--- config.mk ---
export PLATFORM = ihp-sg13g2
export DESIGN_NAME = unidade_controle
export DESIGN_NICKNAME = d
export VERILOG_FILES = /design/src/rtl/unidade_controle.sv
export SDC_FILE = /design/constraint.sdc
export NUM_CORES = 1
export LEC_CHECK = 0
export BUFFER_PORTS_ARGS = -buffer_cell sg13g2_buf_2
export CORE_AREA = 24 24 87 90
export CTS_BUF_LIST = sg13g2_buf_8
export CTS_CLUSTER_DIAMETER = 40
export DETAILED_ROUTE_END_ITERATION = 7
export DIE_AREA = 0 0 111 114
export SLEW_MARGIN = 0
export SYNTH_ARGS = -nofsm -noshare
export SYNTH_HDL_FRONTEND = slang
export SYNTH_SLANG_ARGS = --single-unit
--- constraint.sdc ---
create_clock -name clock -period 0.8 [get_ports clock]
set_input_delay 0.16 -clock clock [delete_from_list [all_inputs] [get_ports clock]]
set_output_delay 0.16 -clock clock [all_outputs]
set_load 0.005 [all_outputs]
--- src/rtl/unidade_controle.sv ---
// GeoGenius control unit: Moore FSM that sequences fluxo_de_dados through a game.
// Define GEOGENIUS_TIMEOUT_EN to let ESPERA end a round on deu_timeout.
module unidade_controle (
    input  logic       clock,
    input  logic       reset,
    input  logic       iniciar,
    input  logic       fez_jogada,
    input  logic       jogada_igual_memoria,
    input  logic       deu_timeout,
    input  logic       fim_timer_resultado,
    input  logic       ultima_jogada,
    output logic       zera_contador_jogada,
    output logic       zera_contador_score,
    output logic       zera_timer_resultado,
    output logic       zera_timeout,
    output logic       zeraR,
    output logic       conta_jogada,
    output logic       conta_score,
    output logic       conta_timer_resultado,
    output logic       conta_timeout,
    output logic       registraR,
    output logic       liga_led,
    output logic       acertou,
    output logic       timeout_ocorreu,
    output logic       pronto,
    output logic [3:0] db_estado
);

    typedef enum logic [3:0] {
        INICIAL   = 4'd0,
        PREPARA   = 4'd1,
        CARREGA   = 4'd2,
        ESPERA    = 4'd3,
        REGISTRA  = 4'd4,
        COMPARA   = 4'd5,
        ACERTOU   = 4'd6,
        ERROU     = 4'd7,
        RESULTADO = 4'd8,
        PROXIMA   = 4'd9,
        FIM       = 4'd10
    } estado_t;

    logic [3:0] estado;
    estado_t    proximo;
    logic       timeout_ok;

`ifdef GEOGENIUS_TIMEOUT_EN
    assign timeout_ok = deu_timeout;
`else
    logic unused_deu_timeout;
    assign unused_deu_timeout = deu_timeout;
    assign timeout_ok = 1'b0;
`endif

    always_ff @(posedge clock or negedge reset) begin
        if (!reset) estado <= INICIAL;
        else        estado <= proximo;
    end

    always_comb begin
        proximo = INICIAL;
        case (estado)
            INICIAL:   proximo = iniciar ? PREPARA : INICIAL;
            PREPARA:   proximo = CARREGA;
            CARREGA:   proximo = ESPERA;
            // a press in the same cycle as the timeout still counts as a play
            ESPERA:    proximo = fez_jogada ? REGISTRA : (timeout_ok ? ERROU : ESPERA);
            REGISTRA:  proximo = COMPARA;
            COMPARA:   proximo = jogada_igual_memoria ? ACERTOU : ERROU;
            ACERTOU:   proximo = RESULTADO;
            ERROU:     proximo = RESULTADO;
            RESULTADO: proximo = fim_timer_resultado ? (ultima_jogada ? FIM : PROXIMA) : RESULTADO;
            PROXIMA:   proximo = CARREGA;
            FIM:       proximo = iniciar ? PREPARA : FIM;
            default:   proximo = INICIAL;
        endcase
    end

    always_comb begin
        zera_contador_jogada  = 1'b0;
        zera_contador_score   = 1'b0;
        zera_timer_resultado  = 1'b0;
        zera_timeout          = 1'b0;
        zeraR                 = 1'b0;
        conta_jogada          = 1'b0;
        conta_score           = 1'b0;
        conta_timer_resultado = 1'b0;
        conta_timeout         = 1'b0;
        registraR             = 1'b0;
        liga_led              = 1'b0;
        pronto                = 1'b0;
        case (estado)
            PREPARA: begin
                zera_contador_jogada = 1'b1;
                zera_contador_score  = 1'b1;
                zera_timer_resultado = 1'b1;
                zera_timeout         = 1'b1;
                zeraR                = 1'b1;
            end
            CARREGA: begin
                zera_timeout = 1'b1;
                zeraR        = 1'b1;
            end
            ESPERA: begin
                liga_led      = 1'b1;
                conta_timeout = 1'b1;
            end
            REGISTRA: begin
                registraR = 1'b1;
                liga_led  = 1'b1;
            end
            COMPARA:  liga_led = 1'b1;
            ACERTOU: begin
                conta_score          = 1'b1;
                zera_timer_resultado = 1'b1;
            end
            ERROU:    zera_timer_resultado = 1'b1;
            RESULTADO: begin
                conta_timer_resultado = 1'b1;
                liga_led              = 1'b1;
            end
            PROXIMA:  conta_jogada = 1'b1;
            FIM:      pronto = 1'b1;
            default: ;
        endcase
    end

    // result flags persist through RESULTADO and FIM so the display can show them
    always_ff @(posedge clock or negedge reset) begin
        if (!reset) begin
            acertou         <= 1'b0;
            timeout_ocorreu <= 1'b0;
        end else begin
            case (estado)
                PREPARA: begin
                    acertou         <= 1'b0;
                    timeout_ocorreu <= 1'b0;
                end
                ESPERA: begin
                    if (!fez_jogada && timeout_ok) timeout_ocorreu <= 1'b1;
                end
                ACERTOU: begin
                    acertou         <= 1'b1;
                    timeout_ocorreu <= 1'b0;
                end
                ERROU:   acertou <= 1'b0;
                default: ;
            endcase
        end
    end

    assign db_estado = estado;

endmodule
==> impl_metrics.ini, run 1 <==
[route]
vias = 556
finalWirelength_um = 2414
metal3_length_um = 1300
metal4_length_um = 6
drt.antenna.violating_nets = 0
number_of_design_rule_violations_left_after_detail_routing = 0
dr.first_iter.drc_count = 37
route.detailed.vias_per_inst = 5.245
drt-pass1-iter-count = 4
wl_metal2_um = 1106
wire_per_inst_um = 22.77

[timing]
achievable-frequency_mhz = 1111
timing.max_slew.rel_slack_pct = 95.28
rsz_0062_raised_after_global_routing = true
finalWorstSetupSlack_ns = -0.09976
worst_slew_pin_slew_ns = 0.1183
final.setup.tns_ns = -0.9068
finalCriticalPeriod_ns = 0.8998
setup_clock_skew_after_layout_ns = 0.001370
report.final.slew_viol_count = 0
timing.final.hold_violations = 0
drv_fanout = 0
finalSetupViolations = 12
worst_hold_slack_ns = 0.2520
fin_crit_sh_pct = 112.5

[setup_path]
arrival_ns = 0.74
cp-end-kind = output pin
crit_path_max_incr_delay_ns = 0.20
worst_setup_path_start_kind = flop
timing.reg2reg.worst_path_depth = 7
critical_path.max_fanout = 5
timing.reg2reg.setup_slack_ns = 0.01
crit_path_cell_trace = nand2b_2 > buf_1 > nor3_2 > buf_2
r2r-end = db_estado[0]
critPathKind = reg -> out
timing.rr.start = db_estado[0]
crit_path_max_delay_cell_type = dfrbpq_2
required_ns = 0.64

[finish]
seq_area_um2 = 252.2
post_route_cells_drive_above_1_share_pct = 46.23
nFillCells = 269
fin_nets = 115
final_design_instance_area_without_fill_um2 = 1259
layout_common_cells = 28 x buf_2, 18 x buf_1, 9 x a21oi_1
syn_to_final_growth_pct = 46.72
antenna-diode-count = 0
layout_commonest_cell = buf_2
total_area_of_multi_input_combinational_cells_um2 = 457.2

[power_and_ir_drop]
report.power.total_w = 0.002494
switching_power_w = 0.0009079
p_leak_nw = 165.0
p_int_w = 0.001586
power_frac_comb_pct = 58.9
vdd_drop_max_mv = 17.98
power.share.clock_pct = 14.4
power.share.sequential_pct = 26.7
pwr_density_cell_nw_per_um2 = 1980
sw_frac_of_total_pct = 36.41

[logic_synthesis]
muxShareOfSynthArea_pct = 0
syn_inst = 61
ys_ff_latch = 5
ys_warn_count = 1
combinational_family_with_the_most_area_after_synthesis = simple AND/OR/NAND/NOR gates
yosys_most_used_dff = dfrbpq_1
synth.top_cell.area_share_pct = 28.54
synth_sequential_area_ratio_pct = 28.54
post-synth-top-area-cell = dfrbpq_1
synth_simple_gate_area_share_pct = 28.97
synthesis.area_per_instance_um2 = 14.07
synth-compound-area-share_pct = 19.02
synth_cell_types = 24
synthTopCellsByArea = dfrbpq_1 29%, buf_8 11%, a21oi_1 11%, buf_16 5.3%, nor3_1 5.3%
syn-cell-area_um2 = 858.2
synthesized_netlist_net_count = 69
synthXorXnorAreaFrac_pct = 1.691

[grt]
globalRouteOverflowTotal = 0
largest_net_degree_at_the_start_of_global_routing = 9
via_count_of_the_first_global_routing_pass = 574
grt_antenna_before_repair = 0
grtUsageTotal_pct = 2.728
grt_first_pass_wirelength_um = 3643

[die]
floorplan.initialDensity_pct = 22.57
tap_cells = 0
die_area_um2 = 12650
chipWidth_um = 111
rows = 16
ios = 26
die_y_um = 114
core_um2 = 3803

[place]
buffer_ports.inserted = 23
placed_cell_area_um2 = 1063
setup_ws_pre_cts_ns = -0.02256
detailedPlacementHpwl_um = 1988
globalplace.congestion = 0.5308

[clock_tree]
hold_buffers = 0
clock_transition_at_the_registers_of_the_reported_paths_ns = 0.02
cts_htree_levels = 1
cts_root_buffer = buf_8
cts_tree = done
clk_sinks = 5
cts-buffers-inserted = 3
clock_path_buffers = 2
clk-insertion-delay-late_ns = 0.12

[status]
failed_checks = negative setup slack
result_of_the_run = finished, violations left

[worst_hold_path]
min_path_type = in -> async

[flow_run]
maxCapViolations = 0
==> power by group through the flow <==
| stage | combinational, W | sequential [W] | clock [W] |
|---|---|---|---|
| 3_3_place_gp | 0.00125 | 0.000639 | 0 |
| 3_5_place_dp | 0.00128 | 0.000640 | 0 |
| 5_1_grt | 0.00161 | 0.000679 | 0.000381 |
| 2_1_floorplan | 0.000916 | 0.000606 | 0 |
| 6_report | 0.00147 | 0.000665 | 0.000360 |
| 4_1_cts | 0.00140 | 0.000657 | 0.000364 |
==> area by class of cell <==
cell class                 count  share of cell area (%)
timing repair buffer          49                   35.45
sequential                     5                   20.03
clock buffer                   3                   5.620
clock inverter                 1                  0.4323
tie                            1                  0.5764
inverter                       3                   1.585
multi-input combinational     44                   36.31
==> worst max path at each step <==
stage	startpoint	cells past startpoint	end	slack [ns]
after floorplan	db_estado[1]	4	zera_timeout	0.005
after global placement	db_estado[2]	5	liga_led	-0.003
after detailed placement	db_estado[2]	5	db_estado[0]	-0.02
after CTS	db_estado[2]	4	liga_led	-0.11
after global routing	db_estado[2]	4	liga_led	-0.16
final	db_estado[2]	4	zera_contador_score	-0.1
==> layer usage <==
metal   part of all wire (%)  GRT usage, %
Metal2                    46         5.939
Metal3                    54         5.058
Metal4                  0.25             0
Metal5                     0             0
==> registers in the layout (all words and copies together) (netlist names) <==
signal     count
db_estado      4
acertou        1
==> through the flow <==
stage,util (%),std cells
finish,33.11,106
global route,33.11,106
CTS,31.82,105
detailed placement,27.96,95
global placement,27.96,95
floorplan,-,61
==> timing repair <==
action | in CTS | in global routing
cloned | 0 | 0
setup buffers | 7 | 1
pin swaps | 1 | 2
endpoints found under the setup margin | 13 | 15
resized for setup | 10 | 6
==> cells by family (layout without fill, tap and decap cells) <==
kind of cell / count (synthesis) / in the layout
other: 1 / 1
buffers and inverters: 11 / 56
DFF: 5 / 5
xor gates and xnor gates: 1 / 1
AOI/OAI and AO/OA: 17 / 17
and+or+nand+nor: 26 / 26
==> cell usage after synthesis (all sizes together) (2+ instances only) <==
cell and count:
buf 8, nor2 7, dfrbpq 5, a21oi 10, and3 2, nand3 3
inv 3, nand2b 4, o21ai 4, nor3 6, a21o 2
==> worst max-delay path, delay by kind of cell (launching register included) <==
family	cells	cell delay [ns]
DFF	1	0.20
buffers and inverters	2	0.19
and+or+nand+nor	2	0.23
Note: power is estimated with default switching activity, not from simulation.
==> run 2: changes to the inputs <==
--- a/config.mk
+++ b/config.mk
@@ -6,11 +6,11 @@
 export NUM_CORES = 1
 export LEC_CHECK = 0
 export BUFFER_PORTS_ARGS = -buffer_cell sg13g2_buf_2
-export CORE_AREA = 24 24 87 90
+export CORE_AREA = 18 18 81 84
 export CTS_BUF_LIST = sg13g2_buf_8
 export CTS_CLUSTER_DIAMETER = 40
 export DETAILED_ROUTE_END_ITERATION = 7
-export DIE_AREA = 0 0 111 114
+export DIE_AREA = 0 0 99 102
 export SLEW_MARGIN = 0
 export SYNTH_ARGS = -nofsm -noshare
 export SYNTH_HDL_FRONTEND = slang
==> run 2 against run 1 <==
Net effect: the run still ends with negative setup slack unresolved; worst setup slack gained 0.014 ns; die area shrank 20%; worst hold slack gained 0.0054 ns; register-to-register slack is essentially flat; largest power group unchanged; highest routed layer unchanged.
==> impl_metrics.ini, run 2 (synthesis gave the netlist of run 1 again) <==
[timing]
achievable-frequency_mhz = 1129
fin_crit_sh_pct = 110.7
timing.final.hold_violations = 0
finalSetupViolations = 13
worst_slew_pin_slew_ns = 0.1275
timing.max_slew.rel_slack_pct = 94.91
finalWorstSetupSlack_ns = -0.08597
rsz_0062_raised_after_global_routing = true
drv_fanout = 0
report.final.slew_viol_count = 0
worst_hold_slack_ns = 0.2574
setup_clock_skew_after_layout_ns = 0.0001957
finalCriticalPeriod_ns = 0.8860

[place]
globalplace.congestion = 0.4577
setup_ws_pre_cts_ns = -0.01308
buffer_ports.inserted = 23
detailedPlacementHpwl_um = 1730

[die]
core_um2 = 4010
ios = 26
die_area_um2 = 10100
tap_cells = 0
floorplan.initialDensity_pct = 21.40
chipWidth_um = 99
rows = 17
die_y_um = 102

[setup_path]
timing.reg2reg.setup_slack_ns = 0.01
r2r-end = acertou
worst_setup_path_start_kind = flop
arrival_ns = 0.73
required_ns = 0.64
critical_path.max_fanout = 4
timing.reg2reg.worst_path_depth = 6
timing.rr.start = db_estado[2]
critPathKind = reg -> out
crit_path_start = db_estado[2]
cp-end-kind = output pin

[finish]
antenna-diode-count = 0
fin_nets = 114
layout_common_cells = 29 x buf_2, 17 x buf_1, 7 x a21oi_1
seq_area_um2 = 252.2
post_route_cells_drive_above_1_share_pct = 49.52
largest_register_ff_count = 4
nFillCells = 283
total_area_of_multi_input_combinational_cells_um2 = 471.7
syn_to_final_growth_pct = 46.93
layout_commonest_cell = buf_2

[status]
failed_checks = negative setup slack
result_of_the_run = finished, violations left

[power_and_ir_drop]
p_leak_nw = 177.5
pwr_density_cell_nw_per_um2 = 1993
vdd_drop_max_mv = 13.07

[grt]
largest_net_degree_at_the_start_of_global_routing = 9
via_count_of_the_first_global_routing_pass = 573
globalRouteOverflowTotal = 0
grt_antenna_before_repair = 0
grt_first_pass_wirelength_um = 3405
grtUsageTotal_pct = 3.171

[clock_tree]
cts_tree = done
clock_path_buffers = 2
cts_root_buffer = buf_8
clk_sinks = 5
cts-buffers-inserted = 3
cts_htree_levels = 1
clock_transition_at_the_registers_of_the_reported_paths_ns = 0.02
clk-insertion-delay-late_ns = 0.12

[route]
number_of_design_rule_violations_left_after_detail_routing = 0
vias = 545
finalWirelength_um = 2252
dr.first_iter.drc_count = 86
route.detailed.vias_per_inst = 5.190
wire_per_inst_um = 21.45
drt.antenna.violating_nets = 0
drt-pass1-iter-count = 4

[flow_run]
maxCapViolations = 0

[worst_hold_path]
min_path_type = in -> async
-- run 2: layout make-up --
type	instances	area share (%)
sequential	5	20.00
clock buffer	3	5.612
inverter	3	1.583
timing repair buffer	48	34.39
tie	1	0.5755
clock inverter	1	0.4317
multi-input combinational	44	37.41
-- run 2: timing repair --
item                                    in CTS  in global routing
gates resized for setup                     12                  8
pin swaps                                    0                  5
endpoints found under the setup margin      15                 17
hold endpoints to repair                     0                  0
setup buffers                                6                  2
hold buffers                                 0                  0
-- run 2: worst max path at each step --
stage / to / slack (ns) / depth (start not counted)
after floorplan: zera_timeout / 0.005 / 4
after global placement: conta_jogada / 0.006 / 4
after detailed placement: acertou / -0.01 / 5
after CTS: zera_contador_score / -0.09 / 4
after global routing: liga_led / -0.15 / 4
final: liga_led / -0.09 / 5
-- run 2: worst max-delay path, stage by stage, from the launching register on --
cell	delay [ns]
dfrbpq_2	0.20
buf_1	0.07
nand2b_1	0.09
a21oi_1	0.10
or2_1	0.08
buf_2	0.07
-- run 2: per-layer routing --
| metal | wire, um | up-vias | track usage (%) |
|---|---|---|---|
| Metal3 | 804 | 14 | 3.976 |
| Metal1 | - | 293 | - |
| Metal4 | 70 | 0 | 0 |
| Metal2 | 1377 | 238 | 9.262 |
| Metal5 | 0 | - | 0 |
-- run 2: where the power goes --
part	switching, W	total, W	internal (W)
clock	0.0000856	0.000364	0.000278
combinational	0.000708	0.00150	0.000794
sequential	0.000104	0.000647	0.000542
total	0.000897	0.00251	0.00161
-- run 2: through the flow --
step | utilization [%] | instance area [um^2] | setup TNS, ns | cells | power, W
floorplan | - | 865.5 | 0 | 61 | 0.001522
global placement | 26.38 | 1058 | 0 | 95 | 0.001848
finish | 31.45 | 1261 | -0.7436 | 105 | 0.002513
CTS | 30.18 | 1210 | -0.7340 | 105 | 0.002374
global route | 31.45 | 1261 | -1.650 | 105 | 0.002714
detailed placement | 26.38 | 1058 | -0.01308 | 95 | 0.001865
